## config.mk

```make
export PLATFORM = asap7
export DESIGN_NAME = clk_div_bank_flat
export DESIGN_NICKNAME = d
export VERILOG_FILES = /design/src/rtl/clk_div_pkg.sv /design/src/rtl/clk_div_bank_if.sv /design/src/rtl/clk_div_chan.sv /design/src/rtl/clk_div_bank.sv /design/src/flat_wrapper.sv
export SDC_FILE = /design/constraint.sdc
export NUM_CORES = 1
export LEC_CHECK = 0
export ABC_AREA = 1
export CORE_ASPECT_RATIO = 1.2
export CORE_MARGIN = 1.2
export CORE_UTILIZATION = 59
export CORNER = TC
export CTS_BUF_LIST = BUFx4_ASAP7_75t_R
export DETAILED_ROUTE_END_ITERATION = 10
export DONT_BUFFER_PORTS = 1
export GPL_TIMING_DRIVEN = 0
export PLACE_DENSITY = 0.8
export SYNTH_ARGS = -nofsm -noshare
export SYNTH_HDL_FRONTEND = slang
export SYNTH_HIERARCHICAL = 1
export SYNTH_MINIMUM_KEEP_SIZE = 0
export SYNTH_SLANG_ARGS = --single-unit
```

## constraint.sdc

```tcl
# times in ps, capacitances in fF
create_clock -name clk_i -period 530 [get_ports clk_i]
set_clock_uncertainty 5 [all_clocks]
set_input_delay 26.5 -clock clk_i [delete_from_list [all_inputs] [get_ports clk_i]]
set_output_delay 26.5 -clock clk_i [all_outputs]
set_load 1 [all_outputs]
```

## src/rtl/clk_div_pkg.sv

```systemverilog
// Shared types and helpers for the clock divider bank.
package clk_div_pkg;

  localparam int unsigned CFG_W = 16;

  typedef struct packed {
    logic [CFG_W-1:0] div;
    logic [CFG_W-1:0] high;
  } clk_div_cfg_t;

  // Roughly 50% duty, rounding the high phase up for odd divisors.
  function automatic int unsigned default_high(input int unsigned div);
    return div - (div >> 1);
  endfunction

endpackage

```

## src/rtl/clk_div_bank_if.sv

```systemverilog
// Configuration write port of the clock divider bank (valid/ready).
interface clk_div_bank_if #(
  parameter int unsigned NCH   = 4,
  parameter int unsigned WIDTH = 16
);
  localparam int unsigned CHW = (NCH > 1) ? $clog2(NCH) : 1;

  logic             cfg_valid;
  logic             cfg_ready;
  logic [CHW-1:0]   cfg_ch;
  logic [WIDTH-1:0] cfg_div;
  logic [WIDTH-1:0] cfg_high;

  modport master (output cfg_valid, cfg_ch, cfg_div, cfg_high, input cfg_ready);
  modport slave  (input cfg_valid, cfg_ch, cfg_div, cfg_high, output cfg_ready);
endinterface

```

## src/rtl/clk_div_chan.sv

```systemverilog
// One divider channel: counter, active/shadow settings, boundary-only apply.
module clk_div_chan
  import clk_div_pkg::*;
#(
  parameter int unsigned WIDTH       = CFG_W,
  parameter int unsigned DEFAULT_DIV = 2
) (
  input  logic               clk_i,
  input  logic               reset_n,
  input  logic               en_i,
  input  logic               sync_i,
  input  logic               wr_i,
  input  logic [2*WIDTH-1:0] cfg,
  output logic               pend_o,
  output logic               clk_o,
  output logic               tick_o
);

  typedef struct packed {
    logic [WIDTH-1:0] div;
    logic [WIDTH-1:0] high;
  } cfg_t;

  localparam logic [WIDTH-1:0] RST_DIV  = WIDTH'(DEFAULT_DIV);
  localparam logic [WIDTH-1:0] RST_HIGH = WIDTH'(default_high(DEFAULT_DIV));

  cfg_t             w_cfg;
  logic [WIDTH-1:0] r_div, r_high, r_sdiv, r_shigh, r_cnt;
  logic             r_pend, r_clk, r_tick;
  logic [WIDTH-1:0] w_eff_high;
  logic             w_wrap, w_stop, w_apply;

  assign w_cfg = cfg;

  always_comb begin
    w_eff_high = (r_high > r_div) ? r_div : r_high;
    // div-1 is only meaningful for a nonzero divisor
    w_wrap     = (r_div != '0) && (r_cnt == r_div - WIDTH'(1));
    w_stop     = !en_i || (r_div == '0);
    w_apply    = r_pend && (w_stop || sync_i || w_wrap);
  end

  always_ff @(posedge clk_i or negedge reset_n) begin
    if (!reset_n) begin
      r_div   <= RST_DIV;
      r_high  <= RST_HIGH;
      r_sdiv  <= RST_DIV;
      r_shigh <= RST_HIGH;
      r_pend  <= 1'b0;
      r_cnt   <= '0;
      r_clk   <= 1'b0;
      r_tick  <= 1'b0;
    end else begin
      if (w_stop || sync_i) begin
        r_cnt  <= '0;
        r_clk  <= 1'b0;
        r_tick <= 1'b0;
      end else begin
        r_tick <= (r_cnt == '0);
        r_clk  <= (r_cnt >= r_div - w_eff_high);
        r_cnt  <= w_wrap ? '0 : r_cnt + WIDTH'(1);
      end
      // A write is only accepted while nothing is pending, so it never meets an apply.
      if (w_apply) begin
        r_div  <= r_sdiv;
        r_high <= r_shigh;
        r_pend <= 1'b0;
      end else if (wr_i && !r_pend) begin
        r_sdiv  <= w_cfg.div;
        r_shigh <= w_cfg.high;
        r_pend  <= 1'b1;
      end
    end
  end

  assign pend_o = r_pend;
  assign clk_o  = r_clk;
  assign tick_o = r_tick;

endmodule

```

## src/rtl/clk_div_bank.sv

```systemverilog
// Bank of NCH runtime-programmable clock dividers sharing one config port.
module clk_div_bank
  import clk_div_pkg::*;
#(
  parameter int unsigned NCH         = 4,
  parameter int unsigned WIDTH       = CFG_W,
  parameter int unsigned DEFAULT_DIV = 2
) (
  input  logic             clk_i,
  input  logic             reset_n,
  input  logic [NCH-1:0]   en_i,
  input  logic             sync_i,
  clk_div_bank_if.slave    cfg,
  output logic [NCH-1:0]   clk_o,
  output logic [NCH-1:0]   tick_o,
  output logic [NCH-1:0]   pending_o
);

  logic [NCH-1:0]     w_pend;
  logic [NCH-1:0]     w_wr;
  logic [2*WIDTH-1:0] w_cfg;
  logic               w_ch_ok;

  assign w_cfg   = {cfg.cfg_div, cfg.cfg_high};
  assign w_ch_ok = (32'(cfg.cfg_ch) < NCH);
  // Out-of-range channel writes are acknowledged and dropped.
  assign cfg.cfg_ready = w_ch_ok ? !w_pend[cfg.cfg_ch] : 1'b1;

  always_comb begin
    w_wr = '0;
    for (int unsigned i = 0; i < NCH; i++) begin
      w_wr[i] = cfg.cfg_valid && cfg.cfg_ready && (32'(cfg.cfg_ch) == i);
    end
  end

  for (genvar g = 0; g < NCH; g++) begin : g_ch
    clk_div_chan #(
      .WIDTH       (WIDTH),
      .DEFAULT_DIV (DEFAULT_DIV)
    ) u_chan (
      .clk_i   (clk_i),
      .reset_n (reset_n),
      .en_i    (en_i[g]),
      .sync_i  (sync_i),
      .wr_i    (w_wr[g]),
      .cfg     (w_cfg),
      .pend_o  (w_pend[g]),
      .clk_o   (clk_o[g]),
      .tick_o  (tick_o[g])
    );
  end

  assign pending_o = w_pend;

endmodule

```

## src/flat_wrapper.sv

```systemverilog
// flat-port wrapper written by rule: the top's interface ports become plain ports
module clk_div_bank_flat import clk_div_pkg::*;
#(
  parameter int unsigned NCH         = 4,
  parameter int unsigned WIDTH       = CFG_W,
  parameter int unsigned DEFAULT_DIV = 2
)
  (clk_i, reset_n, en_i, sync_i, clk_o, tick_o, pending_o, cfg_cfg_valid, cfg_cfg_ch, cfg_cfg_div, cfg_cfg_high, cfg_cfg_ready);
  clk_div_bank_if #(.NCH(NCH), .WIDTH(WIDTH)) cfg_i ();
  input  logic clk_i;
  input  logic reset_n;
  input  logic [NCH-1:0] en_i;
  input  logic sync_i;
  output logic [NCH-1:0] clk_o;
  output logic [NCH-1:0] tick_o;
  output logic [NCH-1:0] pending_o;
  input wire logic [$bits(cfg_i.cfg_valid)-1:0] cfg_cfg_valid;
  input wire logic [$bits(cfg_i.cfg_ch)-1:0] cfg_cfg_ch;
  input wire logic [$bits(cfg_i.cfg_div)-1:0] cfg_cfg_div;
  input wire logic [$bits(cfg_i.cfg_high)-1:0] cfg_cfg_high;
  output wire logic [$bits(cfg_i.cfg_ready)-1:0] cfg_cfg_ready;
  assign cfg_i.cfg_valid = cfg_cfg_valid;
  assign cfg_i.cfg_ch = cfg_cfg_ch;
  assign cfg_i.cfg_div = cfg_cfg_div;
  assign cfg_i.cfg_high = cfg_cfg_high;
  assign cfg_cfg_ready = cfg_i.cfg_ready;
  clk_div_bank #(.NCH(NCH), .WIDTH(WIDTH), .DEFAULT_DIV(DEFAULT_DIV)) u_core (.clk_i(clk_i), .reset_n(reset_n), .en_i(en_i), .sync_i(sync_i), .cfg(cfg_i), .clk_o(clk_o), .tick_o(tick_o), .pending_o(pending_o));
endmodule
```

After elaboration in Yosys (flattened, before gate mapping). Cells that the tools add are included.

Logic and storage cells: 153. Bits in registers: 332. Bits of input ports: 42. Output and inout port bits: 13.

Bitwise gates (word level): 4. Multiplexer cells: 30. Equal/unequal tests: 7. Reductions and logical operators: 59. Magnitude comparators: 9. Add/subtract/negate cells: 12.

Operator list (count): $mux 16 (12); $logic_not 16->1 (8); $add 16x1->16 const B (4); $eq 16x16->1 (4); $ge 16x16->1 (4); $gt 16x16->1 (4); $reduce_bool 16->1 (4); $sub 16x1->16 const B (4); $sub 16x16->16 (4); $logic_and 1x1->1 (17); $mux 1 (17); $logic_or 1x1->1 (12); $logic_not 1->1 (9); $reduce_and 2->1 (4); $reduce_bool 2->1 (4); $eq 2x2->1 const B (2); $not 1->1 (4); $lt 2x3->1 const B (1); $bmux 1 s2 (1); $eq 2x1->1 const B (1); $logic_not 2->1 (1).

Depth between registers and ports, before layout. Gate-level depths: netlist of run 1.

Depth after elaboration: 8. Mapped depth: 22. Mapped depth without buffers: 21.

By module. Netlist of run 1, hierarchy kept.

Modules (own cells, without submodules): clk_div_chan (sequential area each 31.464 um^2, instances 4, cells an instance 800, area an instance 102.833 um^2); clk_div_bank (sequential area each 0.000 um^2, instances 1, cells an instance 21, area an instance 2.070 um^2).

Least setup slack after synthesis of run 1. Ideal clock, no wire load.

Path type: flip-flop to flip-flop. Start point: register u_core.g_ch[0].u_chan.r_div[9]. End point: register u_core.g_ch[0].u_chan.r_clk. Cell stages (with the launch flop): 21. Arrival: 492.1 ps. Slack: 8.3 ps. Setup time: 24.6 ps. Required time: 500.4 ps. Buffers on the path: 1. Period minus slack after synthesis: 521.7 ps. Cell sequence: DFFASRHQNx1 -> NOR2x1 -> NOR2x1 -> NAND2x1 -> NOR2x2 -> NAND2x2 -> INVx2 -> AOI21x1 -> BUFx6f -> OAI21x1 -> NAND3x1 -> INVx1 -> NAND2x2 -> AOI21x1 -> AOI21x1 -> OAI21x1 -> NAND2x1 -> OAI21x1 -> NOR2x1 -> AOI21x1 -> AOI21x1.

Word-level cells in the longest chain between the ends: 5. Elaborated cells on any way between the ends: 8. Those cells by class: add/sub: 1; order compare: 2; mux: 2; reduce/logical: 3.

Ends and longest elaborated chain: start, declared (RTL line clk_div_chan.sv:28) `logic [WIDTH-1:0] r_div, r_high, r_sdiv, r_shigh, r_cnt;`; start signal, assigned (RTL line clk_div_chan.sv:65) `r_div <= r_sdiv;`; $gt 16x16->1 (RTL line clk_div_chan.sv:36) `w_eff_high = (r_high > r_div) ? r_div : r_high;`; $mux 16 (RTL line clk_div_chan.sv:36); $sub 16x16->16 (RTL line clk_div_chan.sv:60) `r_clk <= (r_cnt >= r_div - w_eff_high);`; $ge 16x16->1 (RTL line clk_div_chan.sv:60); $mux 1 * (RTL line clk_div_chan.sv:54) `if (w_stop || sync_i) begin`; end signal, assigned (RTL line clk_div_chan.sv:60); end, declared (RTL line clk_div_chan.sv:29) `logic r_pend, r_clk, r_tick;`.

Every way passes the cells marked *; elsewhere a longest branch is shown, timed or not. A chain may end at the register's enable or synchronous reset.

Worst setup path after layout of run 1.
Start point: register u_core.g_ch[1].u_chan.r_div[0]. End point: register u_core.g_ch[1].u_chan.r_cnt[13].

Word-level cells in the longest chain between the ends: 5. Elaborated cells on any way between the ends: 9. Those cells by class: add/sub: 1; eq/ne: 1; mux: 2; reduce/logical: 5.

Ends and longest elaborated chain: start, declared (RTL line clk_div_chan.sv:28); start signal, assigned (RTL line clk_div_chan.sv:65); $sub 16x1->16 (RTL line clk_div_chan.sv:38) `w_wrap = (r_div != '0) && (r_cnt == r_div - WIDTH'(1));`; $eq 16x16->1 (RTL line clk_div_chan.sv:38); $logic_and 1x1->1 (RTL line clk_div_chan.sv:38); $mux 16 (RTL line clk_div_chan.sv:61) `r_cnt <= w_wrap ? '0 : r_cnt + WIDTH'(1);`; $mux 16 * (RTL line clk_div_chan.sv:54); end signal, assigned (RTL line clk_div_chan.sv:61); end, declared (RTL line clk_div_chan.sv:28).

Marked as above.

==> metrics.md, run 1 <==
| Metric | Value |
|---|---|
| Status | finished with violations |
| Failing checks | max-slew violations, negative setup slack |
| Root buffer cell | BUFx4 |
| First-pass GRT wire length | between 10000 and 15000 um |
| Crit path required time | 613 ps |
| Multi-input gate area | 256 um2 |
| DP Area | approximately 430 um2 |
| Crit Path Max Fanout | 10 |
| Worst flop-to-flop path startpoint | u_core/g_ch[1].u_chan/r_div[0] |
| RSZ-0062 raised after global routing | true |
| Synthesis-to-layout area growth | 18.8% |
| Setup total negative slack | -0.299 ps |
| Gr usage total | 0.130 |
| Via count | 30363 |
| Share of layout cells above drive strength 1 | 0.299 |
| Port Buf Inserts | 0 |
| Finished Core Util | 0.712 |
| Ant. Diodes | 0 |
| F_max | 1890 MHz |
| VDD IR max | ~5.7 mV |
| Detail Placement HPWL | 6690 um |
| Post-synthesis sequential area ratio | 0.304 |
| Asr flop ratio synth | 1.00 |
| Worst Tran Pin Value | 392 ps |
| Pins Over Slew Limit | 111 |
| Final Cell Area | 491 um2 |
| CTS tree | done |
| Static Leak | 360 nW |
| Number of antenna-violating nets in the routed design | 0 |
| Largest family of logic cells by synthesized area | simple AND/OR/NAND/NOR gates |
| Crit path DAT | 613 ps |
| Post-synthesis cell count | between 3000 and 4000 |
| Compound-Gate Fraction of Synth Area | 0.261 |
| Hold_ws | 6.61 ps |
| Setup CP Type | reg2reg |
| Final Hold Vio Count | 0 |
| Xor/xnor share of the synthesized area | 0.0779 |
| Hold Crit Depth | 5 |
| Sequential cell area | 126 um2 |
| Setup violators final | 2 |
| Starting Density | 0.600 |
| HP Class | in2reg |
| Top-Level Pins | 55 |
| Top FF cell, synth | DFFASRHQNx1 |
| Reg2Reg Depth | 20 |
| Initial DRC count | 509 |
| Simple-gate share of the synthesized area | 0.271 |
| H-tree levels | 2 |
| Total design power | 0.00693 W |
| Synthesized area | 413 um2 |
| Synth Register Bits | 332 |
| Syn avg cell area | 0.128 um2 |
| Final WS setup | -0.216 ps |
| Largest net degree at the start of global routing | 185 |
| Clock Pin Slew Worst Setup and Hold Paths | between 15 and 20 ps |
| Die W | 26.6 um |
| Wire per inst | 2.11 um |
| Fillers | 3485 |
| GPL Wtd Cong | 0.595 |
| Clock Latency Late Sink | about 110 ps |
| Cts bufs inserted | 56 |
| # Max-Cap Violations | 0 |
| Fin crit period | 530 ps |
| Crit. Startpoint | u_core/g_ch[1].u_chan/r_div[0] |
| Die Ht | 31.4 um |
| Via density per instance | 6.98 |
| Worst Setup Start Kind | register |
| Power per Cell Area | 14100 nW/um2 |
| Slew HR | -0.226 |
| # rows | 106 |
| Synthesis Warnings | 37 |
| CORE AREA | 689 um2 |
| Setup crit end kind | register |
| Vias in the first global route | 27699 |
| Max clock buf depth | 3 |
| DRC | 0 |
| Final Cycle Share | 1.00 |
| Remaining global-route overflow | 0 |
| Nets | 4141 |
| DR pass1 iterations | 4 |
| Adder-Cell Fraction of Synth Area | 0.00254 |
| Drt total wl | a little over 9000 um |
| Yosys cell types | between 40 and 50 |
| HP Start | cfg_cfg_div[8] |
| CTS sink cnt | 332 |
| Full die area | approximately 830 um2 |
[where the power goes]
group,switching (W),leakage [nW],internal [W]
Sequential,0.000191,54.4,0.000835
Clock,0.000288,10.6,0.000268
Combinational,0.00317,295,0.00218
Total,0.00365,360,0.00328
[final cells by class]
type	instances	share of cell area
inverter	462	0.0437
sequential	332	0.256
tie	332	0.0296
clock inverter	22	0.00291
multi-input combinational	2294	0.522
timing repair buffer	500	0.0876
clock buffer	77	0.0160
buffer	121	0.0296
tap	212	0.0126
[metal layers]
layer	vias up	routed length (um)	GRT usage
M7	-	0	0
M1	11759	-	-
M3	1728	5080	0.297
M2	16670	2810	0.272
M4	198	997	0.0285
M6	2	1	0
M5	6	297	0.0278
[placed cells by master, fill, tap and decap left out, types with 25 or more instances in the layout]
cell         instances
OAI21x1            490
NOR3x1              25
INVx1              389
NOR2x1             399
XOR2x2             156
TIEHIx1            332
BUFx4               78
XNOR2x2             36
NAND2x2             72
BUFx6f              40
AND3x1              76
INVx2               81
AND2x2              64
DFFASRHQNx1        332
NOR2x2              64
AOI21x1            240
BUFx3              248
AO21x1             208
NAND3x1             64
NAND2x1            291
BUFx2              300
[registers in the layout (all words and copies together), names as in the netlist]
| register | count |
|---|---|
| u_core/g_ch.u_chan/r_cnt | 64 |
| u_core/g_ch.u_chan/r_div | 64 |
| u_core/g_ch.u_chan/r_high | 64 |
| u_core/g_ch.u_chan/r_sdiv | 64 |
| u_core/g_ch.u_chan/r_shigh | 64 |
| u_core/g_ch.u_chan/clk_o | 4 |
| u_core/g_ch.u_chan/pend_o | 4 |
| u_core/g_ch.u_chan/tick_o | 4 |
[stage by stage]
| step | setup slack [ps] | cells |
|---|---|---|
| final | -0.216 | 4352 |
| after global routing | -15.3 | 4352 |
| after global placement | -41.6 | 3761 |
| after CTS | -1.99 | 4229 |
| after floorplan | 8.25 | 3549 |
| after detailed placement | -46.4 | 3763 |
[synth_stat cells, types with 12 or more instances]
master,count,share of area
NAND3x1,64,0.025
AND3x1,76,0.016
BUFx2,60,0.011
DFFASRHQNx1,332,0.30
NOR2x1,423,0.090
NOR3x1,26,0.010
BUFx6f,29,0.010
AND5x1,12,0.0034
OR3x1,12,0.0025
INVx1,406,0.043
NOR2x2,40,0.014
OAI21x1,490,0.14
OA21x2,20,0.0049
BUFx3,28,0.0059
AO21x1,208,0.044
NAND2x2,61,0.022
XNOR2x2,36,0.014
AOI21x1,240,0.068
INVx2,48,0.0068
AND2x2,64,0.014
XOR2x2,156,0.061
NAND2x1,302,0.064
[logic make-up (layout without fill, tap and decap cells)]
group | Yosys count | after routing
buffers and inverters | 591 | 1182
AOI/OAI and AO/OA | 974 | 974
other | 4 | 332
xor gates and xnor gates | 200 | 200
adders and majority gates | 8 | 8
and+or+nand+nor | 1112 | 1112
DFF | 332 | 332
[final timing paths]
| check | endpoint | slack, ps |
|---|---|---|
| worst max-delay path | u_core/g_ch[1].u_chan/r_cnt[13] | -0.2 |
| worst min-delay path | u_core/g_ch[0].u_chan/r_sdiv[8] | 7 |
| worst max register to register | u_core/g_ch[1].u_chan/r_cnt[13] | -0.2 |
| worst min register to register | u_core/g_ch[2].u_chan/r_div[13] | 47 |
| max in group asynchronous | u_core/g_ch[3].u_chan/r_shigh[0] | 288 |
| min in group asynchronous | u_core/g_ch[1].u_chan/r_cnt[2] | 16 |
[timing repair]
item / in CTS / in global routing
setup buffers: 119 / 121
cloned: 0 / 3
pin swaps: 55 / 92
hold buffers: 249 / 4
setup endpoints to repair: 200 / 199
hold endpoints to repair: 483 / 30
[critical path, stage by stage (launching register included)]
cell and delay [ps]:
DFFASRHQNx1 72, AND3x4 40, NAND2x2 15, NOR2x2 16, NAND2x2 18, NOR2x2 16, NAND2x2 19, NOR2x2 16
NAND2x2 18, NOR2x2 16, NAND2x2 19, NOR2x2 17, NAND2x2 20, NOR2x2 15, OR2x2 27, XOR2x2 33
INVx2 7, AOI21x1 35, BUFx3 34, BUFx12f 21, AND3x1 25
No activity file was read; power rests on OpenSTA's default activity.
==> run 2, diff against run 1 <==
--- a/config.mk
+++ b/config.mk
@@ -6,15 +6,18 @@
 export NUM_CORES = 1
 export LEC_CHECK = 0
 export ABC_AREA = 1
+export CELL_PAD_IN_SITES_DETAIL_PLACEMENT = 1
+export CELL_PAD_IN_SITES_GLOBAL_PLACEMENT = 2
 export CORE_ASPECT_RATIO = 1.2
 export CORE_MARGIN = 1.2
-export CORE_UTILIZATION = 59
+export CORE_UTILIZATION = 40
 export CORNER = TC
 export CTS_BUF_LIST = BUFx4_ASAP7_75t_R
 export DETAILED_ROUTE_END_ITERATION = 10
 export DONT_BUFFER_PORTS = 1
 export GPL_TIMING_DRIVEN = 0
-export PLACE_DENSITY = 0.8
+export HOLD_SLACK_MARGIN = 8.0
+export PLACE_DENSITY_LB_ADDON = 0.1
 export SYNTH_ARGS = -nofsm -noshare
 export SYNTH_HDL_FRONTEND = slang
 export SYNTH_HIERARCHICAL = 1
==> metrics.md, run 2 (synthesized netlist as in run 1, its figures left out) <==
| Metric | Value |
|---|---|
| Status | complete, no violations (was finished with violations) |
| Final Hold Vio Count | 0 (unchanged) |
| Die W | 31.7 um (was 26.6 um) |
| Wire per inst | 2.36 um (was 2.11 um) |
| Crit path required time | 617 ps (was 613 ps) |
| Via count | 30854 (was 30363) |
| Number of antenna-violating nets in the routed design | 0 (unchanged) |
| Crit Path Max Fanout | 5 (was 10) |
| Gr usage total | 0.108 (was 0.130) |
| Multi-input gate area | 256 um2 (about the same) |
| Via density per instance | 6.72 (was 6.98) |
| Hold EP | u_core/g_ch[3].u_chan/tick_o (was u_core/g_ch[0].u_chan/r_sdiv[8]) |
| Drt total wl | 10800 um (was 9190 um) |
| HP Start | sync_i (was cfg_cfg_div[8]) |
| CTS sink cnt | 332 (unchanged) |
| Detail Placement HPWL | 8140 um (was 6690 um) |
| Setup violators final | 0 (was 2) |
| Worst flop-to-flop path startpoint | u_core/g_ch[0].u_chan/r_div[0] (was u_core/g_ch[1].u_chan/r_div[0]) |
| Max clock buf depth | 3 (unchanged) |
| Top-Level Pins | 55 (unchanged) |
| Initial DRC count | 367 (was 509) |
| GPL Wtd Cong | 0.572 (was 0.595) |
| RSZ-0062 raised after global routing | true (unchanged) |
| Vias in the first global route | 29423 (was 27699) |
| Commonest non-fill, non-tap cell in the layout | OAI21x1 (unchanged) |
| Sequential share of power | 0.143 (was 0.148) |
| Share of layout cells above drive strength 1 | 0.325 (was 0.299) |
| Nets | 4276 (was 4141) |
| Combinational share of power | 0.776 (was 0.772) |
| VDD IR max | 3.83 mV (was 5.70 mV) |
| DR pass1 iterations | 3 (was 4) |
| Pins Over Slew Limit | 0 (was 111) |
| # rows | 129 (was 106) |
| Setup crit end kind | register (unchanged) |
| Slew HR | 0.197 (was -0.226) |
| Cts bufs inserted | 60 (was 56) |
| Worst r2r dst | u_core/g_ch[0].u_chan/r_div[1] (was u_core/g_ch[1].u_chan/r_cnt[13]) |
| Setup total negative slack | 0 ps (was -0.299 ps) |
| Crit-path cells | AND3x4, NAND2x2, NOR2x2, NAND2x2, NOR2x2, NAND2x2, NOR2x2, NAND2x2, NOR2x2, NAND2x2, NOR2x2, BUFx3, XOR2x2, XOR2x2, NOR3x1, AOI21x1, BUFx3, OR2x6, BUFx12f, OAI21x1 (was AND3x4, NAND2x2, NOR2x2, NAND2x2, NOR2x2, NAND2x2, NOR2x2, NAND2x2, NOR2x2, NAND2x2, NOR2x2, NAND2x2, NOR2x2, OR2x2, XOR2x2, INVx2, AOI21x1, BUFx3, BUFx12f, AND3x1) |
| Commonest non-fill, non-tap cells in the layout | OAI21x1, NOR2x1, INVx1 (unchanged) |
| DRC | 0 (unchanged) |
| CORE AREA | 1020 um2 (was 689 um2) |
| Internal power | 0.00344 W (was 0.00328 W) |
| Sequential cell area | 126 um2 (unchanged) |
| Clock Pin Slew Worst Setup and Hold Paths | 19 ps (about the same) |
| Starting Density | 0.406 (was 0.600) |
| Switch share | 0.522 (was 0.526) |
| Remaining global-route overflow | 0 (unchanged) |
| Worst Tran Pin Value | 257 ps (was 392 ps) |
| F_max | 1910 MHz (was 1890 MHz) |
| H-tree levels | 2 (unchanged) |
| Power per Cell Area | 14200 nW/um2 (was 14100 nW/um2) |
| Full die area | 1190 um2 (was 834 um2) |
| Crit path DAT | 611 ps (was 613 ps) |
| Final Cycle Share | 0.990 (was 1.00) |
| HP Class | in2reg (unchanged) |
| Worst Setup Start Kind | register (unchanged) |
| R2R Setup Slk | 5 ps (was -0.2 ps) |
| Die Ht | 37.6 um (was 31.4 um) |
| Fillers | 7275 (was 3485) |
| Switching pwr | 0.00376 W (was 0.00365 W) |
| Static Leak | 377 nW (was 360 nW) |
| First-pass GRT wire length | 16300 um (was 14100 um) |
| Finished Core Util | 0.497 (was 0.712) |
| CTS tree | done (unchanged) |
| Synthesis-to-layout area growth | 22.6% (was 18.8%) |
| Clock Latency Late Sink | 114 ps (was 111 ps) |
| # Max-Cap Violations | 0 (unchanged) |
| Fin crit period | 525 ps (was 530 ps) |
| Hold Crit Depth | 6 (was 5) |
| Reg2Reg Depth | 20 (unchanged) |
| Critical Path Max Stage Delay | 71 ps (was 72 ps) |
| Ant. Diodes | 0 (unchanged) |
| Port Buf Inserts | 0 (unchanged) |
| CP max stage cell | DFFASRHQNx1 (unchanged) |
| Setup CP Type | reg2reg (unchanged) |
| Largest net degree at the start of global routing | 150 (was 185) |
| Root buffer cell | BUFx4 (unchanged) |
| Power share of the clock group | 0.081 (was 0.080) |
[run 2: cell count changes in the layout (fill, tap and decap cells not counted), moves of 3 or more]
cell / before / now
INVx1: 389 / 376
INVx3: 8 / 5
BUFx12f: 19 / 24
NOR2x1: 399 / 393
NOR2x2: 64 / 70
BUFx3: 248 / 302
BUFx2: 300 / 362
BUFx4: 78 / 86
INVx2: 81 / 90
BUFx6f: 40 / 47
[run 2: power groups by stage]
| stage | registers [W] | logic [W] | clock network [W] |
|---|---|---|---|
| after CTS | 0.00103 | 0.00522 | 0.000590 |
| after detailed placement | 0.00106 | 0.00483 | 0 |
| after floorplan | 0.00103 | 0.00436 | 0 |
| after global routing | 0.00104 | 0.00587 | 0.000622 |
| after global placement | 0.00106 | 0.00475 | 0 |
| final | 0.00103 | 0.00559 | 0.000582 |
[run 2: what timing repair did]
| action | CTS | global route |
|---|---|---|
| setup buffers | 144 | 160 |
| gates cloned | 4 | 7 |
| endpoints found under the setup margin | 200 | 198 |
| pin swaps | 61 | 120 |
| gates resized for setup | 70 | 88 |
| hold endpoints to repair | 662 | 12 |
| hold buffers | 311 | 2 |
[run 2: final cells by class]
type,instances,area share
well taps,323,0.0186
flip-flops and latches,332,0.248
repair buffers,631,0.108
inverters,462,0.0427
tie cells,332,0.0287
plain buffers,121,0.0297
multi-input cells,2294,0.506
clock buffers,85,0.0171
clock inverters,14,0.00164
[run 2: metrics by stage]
step / worst slack, ps / area (um2) / power (W) / hold slack, ps / std cells
global route: -12.5 / 507 / 0.00753 / 8.36 / 4594
CTS: -5.07 / 488 / 0.00684 / 8.64 / 4429
floorplan: 8.25 / 428 / 0.00539 / -5.17 / 3549
detailed placement: -54.1 / 438 / 0.00589 / 1.80 / 3874
finish: 5.44 / 507 / 0.00720 / 23.1 / 4594
global placement: -48.7 / 437 / 0.00582 / 19.0 / 3872
[run 2: worst max-delay path by stage]
stage / depth (start not counted) / startpoint / to / slack [ps]
final: 20 / u_core/g_ch[0].u_chan/r_div[0] / u_core/g_ch[0].u_chan/r_div[1] / 5
after global routing: 20 / u_core/g_ch[0].u_chan/r_div[0] / u_core/g_ch[0].u_chan/r_high[4] / -13
after CTS: 22 / u_core/g_ch[0].u_chan/r_div[8] / u_core/g_ch[0].u_chan/clk_o / -5
after detailed placement: 19 / u_core/g_ch[3].u_chan/r_div[9] / u_core/g_ch[3].u_chan/clk_o / -54
after global placement: 21 / u_core/g_ch[2].u_chan/r_div[1] / u_core/g_ch[2].u_chan/r_high[13] / -49
after floorplan: 20 / u_core/g_ch[0].u_chan/r_div[9] / u_core/g_ch[0].u_chan/clk_o / 8
[run 2: routing by layer]
layer  wire length [um]  global-route usage
M2                 4010               0.225
M4                  432              0.0161
M5                  330              0.0236
M6                    0                   0
M7                    0                   0
M3                 6070               0.252
[run 2: worst max-delay path: cells and delay by family, from the launching register on]
kind | cells | cell delay, ps
simple gates | 13 | 249
xor+xnor | 2 | 59
flops | 1 | 71
buf+inv | 3 | 73
compound gates | 2 | 37
==> run 3, diff against run 2 <==
--- a/config.mk
+++ b/config.mk
@@ -9,7 +9,7 @@
 export CELL_PAD_IN_SITES_DETAIL_PLACEMENT = 1
 export CELL_PAD_IN_SITES_GLOBAL_PLACEMENT = 2
 export CORE_ASPECT_RATIO = 1.2
-export CORE_MARGIN = 1.2
+export CORE_MARGIN = 1
 export CORE_UTILIZATION = 40
 export CORNER = TC
 export CTS_BUF_LIST = BUFx4_ASAP7_75t_R
==> metrics.md, run 3 (synthesized netlist as in run 1, its figures left out) <==
| Metric | Value |
|---|---|
| Commonest non-fill, non-tap cell in the layout | OAI21x1 (unchanged) |
| Clock Latency Late Sink | 115 ps (was 114 ps) |
| CORE AREA | 1030 um2 (was 1020 um2) |
| Wire per inst | 2.38 um (was 2.36 um) |
| Full die area | 1170 um2 (was 1190 um2) |
| Final Cycle Share | 1.01 (was 0.990) |
| Die Ht | 37.2 um (was 37.6 um) |
| DR pass1 iterations | 4 (was 3) |
| M3 wire len | 6130 um (was 6070 um) |
| Setup violators final | 17 (was 0) |
| Root buffer cell | BUFx4 (unchanged) |
| Crit path required time | 617 ps (about the same) |
| Share of layout cells above drive strength 1 | 0.321 (was 0.325) |
| DRC | 0 (unchanged) |
| # rows | 130 (was 129) |
| Starting Density | 0.402 (was 0.406) |
| Cts bufs inserted | 61 (was 60) |
| F_max | 1870 MHz (was 1910 MHz) |
| Max clock buf depth | 3 (unchanged) |
| Port Buf Inserts | 0 (unchanged) |
| Final Cell Area | 507 um2 (about the same) |
| M2 wire length | 3990 um (was 4010 um) |
| Static Leak | 381 nW (was 377 nW) |
| Sequential cell area | 126 um2 (unchanged) |
| CTS sink cnt | 332 (unchanged) |
| Setup total negative slack | -41.2 ps (was 0 ps) |
| Vias in the first global route | 29552 (was 29423) |
| Die W | 31.3 um (was 31.7 um) |
| Nets | 4263 (was 4276) |
| Multi-input gate area | 256 um2 (about the same) |
| Uppermost layer routed | M5 (unchanged) |
| Commonest non-fill, non-tap cells in the layout | OAI21x1, NOR2x1, INVx1 (unchanged) |
| HP Class | in2reg (unchanged) |
| Crit Path Max Fanout | 7 (was 5) |
| Status | finished with violations (was complete, no violations) |
| DP Area | 438 um2 (about the same) |
| Clock Pin Slew Worst Setup and Hold Paths | 20 ps (was 19 ps) |
| WL M4 | 438 um (was 432 um) |
| # Max-Cap Violations | 0 (unchanged) |
| GPL Wtd Cong | 0.557 (was 0.572) |
| Finished Core Util | 0.494 (was 0.497) |
| Largest net degree at the start of global routing | 150 (unchanged) |
| Worst Tran Pin Value | 236 ps (was 257 ps) |
| Number of antenna-violating nets in the routed design | 0 (unchanged) |
| First-pass GRT wire length | 16400 um (was 16300 um) |
| Drt total wl | 10900 um (was 10800 um) |
| Final WS setup | -4.43 ps (was 5.44 ps) |
| Pins Over Slew Limit | 0 (unchanged) |
| Slew HR | 0.263 (was 0.197) |
| Setup crit end kind | register (unchanged) |
| Via density per instance | 6.67 (was 6.72) |
| VDD IR max | 3.75 mV (was 3.83 mV) |
| CTS tree | done (unchanged) |
| Via count | 30582 (was 30854) |
| Synthesis-to-layout area growth | 22.7% (was 22.6%) |
| Failing checks | negative setup slack |
| Ant. Diodes | 0 (unchanged) |
| Remaining global-route overflow | 0 (unchanged) |
| H-tree levels | 2 (unchanged) |
| Crit path DAT | 621 ps (was 611 ps) |
| Detail Placement HPWL | 8220 um (was 8140 um) |
| Setup CP Type | reg2reg (unchanged) |
| Top-Level Pins | 55 (unchanged) |
| Final Hold Vio Count | 0 (unchanged) |
| RSZ-0062 raised after global routing | true (unchanged) |
| Worst Setup Start Kind | register (unchanged) |
| Gr usage total | 0.111 (was 0.108) |
| Power per Cell Area | 14100 nW/um2 (was 14200 nW/um2) |
| Fin crit period | 534 ps (was 525 ps) |
| Initial DRC count | 331 (was 367) |
| Fillers | 7209 (was 7275) |
[run 3: path summary, 6_finish.rpt]
| kind | start | endpoint | slack, ps | cells past startpoint |
|---|---|---|---|---|
| worst max-delay path | u_core/g_ch[1].u_chan/r_div[2] | u_core/g_ch[1].u_chan/r_div[13] | -4 | 21 |
| worst min-delay path | cfg_cfg_ch[0] | u_core/g_ch[2].u_chan/r_shigh[15] | 22 | 7 |
| worst max register to register | u_core/g_ch[1].u_chan/r_div[2] | u_core/g_ch[1].u_chan/r_div[13] | -4 | 21 |
| worst min register to register | u_core/g_ch[3].u_chan/r_sdiv[8] | u_core/g_ch[3].u_chan/r_div[8] | 49 | 1 |
| max in group asynchronous | reset_n | u_core/g_ch[0].u_chan/r_shigh[0] | 286 | 11 |
| min in group asynchronous | reset_n | u_core/g_ch[2].u_chan/r_div[0] | 38 | 9 |
[run 3: final cells by class]
cell class,count,area share
Buffer,121,0.0302
Multi-Input combinational cell,2294,0.504
Clock buffer,87,0.0175
Tie cell,332,0.0286
Inverter,462,0.0426
Tap cell,326,0.0187
Sequential cell,332,0.248
Timing Repair Buffer,617,0.108
Clock inverter,16,0.00184
[run 3: where the power goes]
part           switching, W  internal [W]
sequential         0.000197      0.000835
combinational       0.00325       0.00227
clock              0.000291      0.000296
total               0.00374       0.00340
[run 3: routing by layer]
layer,vias to the layer above,global-route usage
M7,-,0
M6,0,0
M5,0,0.0249
M4,188,0.0171
M3,815,0.257
M2,17576,0.236
M1,12003,-
[run 3: timing repair]
action,4_1_cts,5_1_grt
gates cloned,2,15
endpoints found under the hold margin,516,22
setup buffers,138,143
hold buffers,312,3
setup endpoints to repair,200,199
resized for setup,68,109
pin swaps,71,122
[run 3: stage by stage]
step           setup WS, ps  std cells  hold WS, ps  total power, W
2_1_floorplan          8.25       3549        -5.17         0.00539
3_3_place_gp          -49.4       3875         18.2         0.00582
3_5_place_dp          -56.6       3877         2.00         0.00590
4_1_cts               -4.36       4431         8.86         0.00688
5_1_grt               -18.8       4587         8.34         0.00748
6_report              -4.43       4587         22.0         0.00714
[run 3: critical path: stages, from the launching register on]
cell	delay [ps]
DFFASRHQNx1	68
AND3x4	37
NAND2x2	15
NOR2x2	16
NAND2x2	17
NOR2x2	15
NAND2x2	17
NOR2x2	17
NAND2x2	16
NOR2x2	15
NAND2x2	18
NOR2x2	17
BUFx3	24
XOR2x2	32
XOR2x2	28
NOR3x1	13
AOI21x1	25
BUFx6f	27
OR2x6	32
BUFx3	24
BUFx12f	18
OAI21x1	11
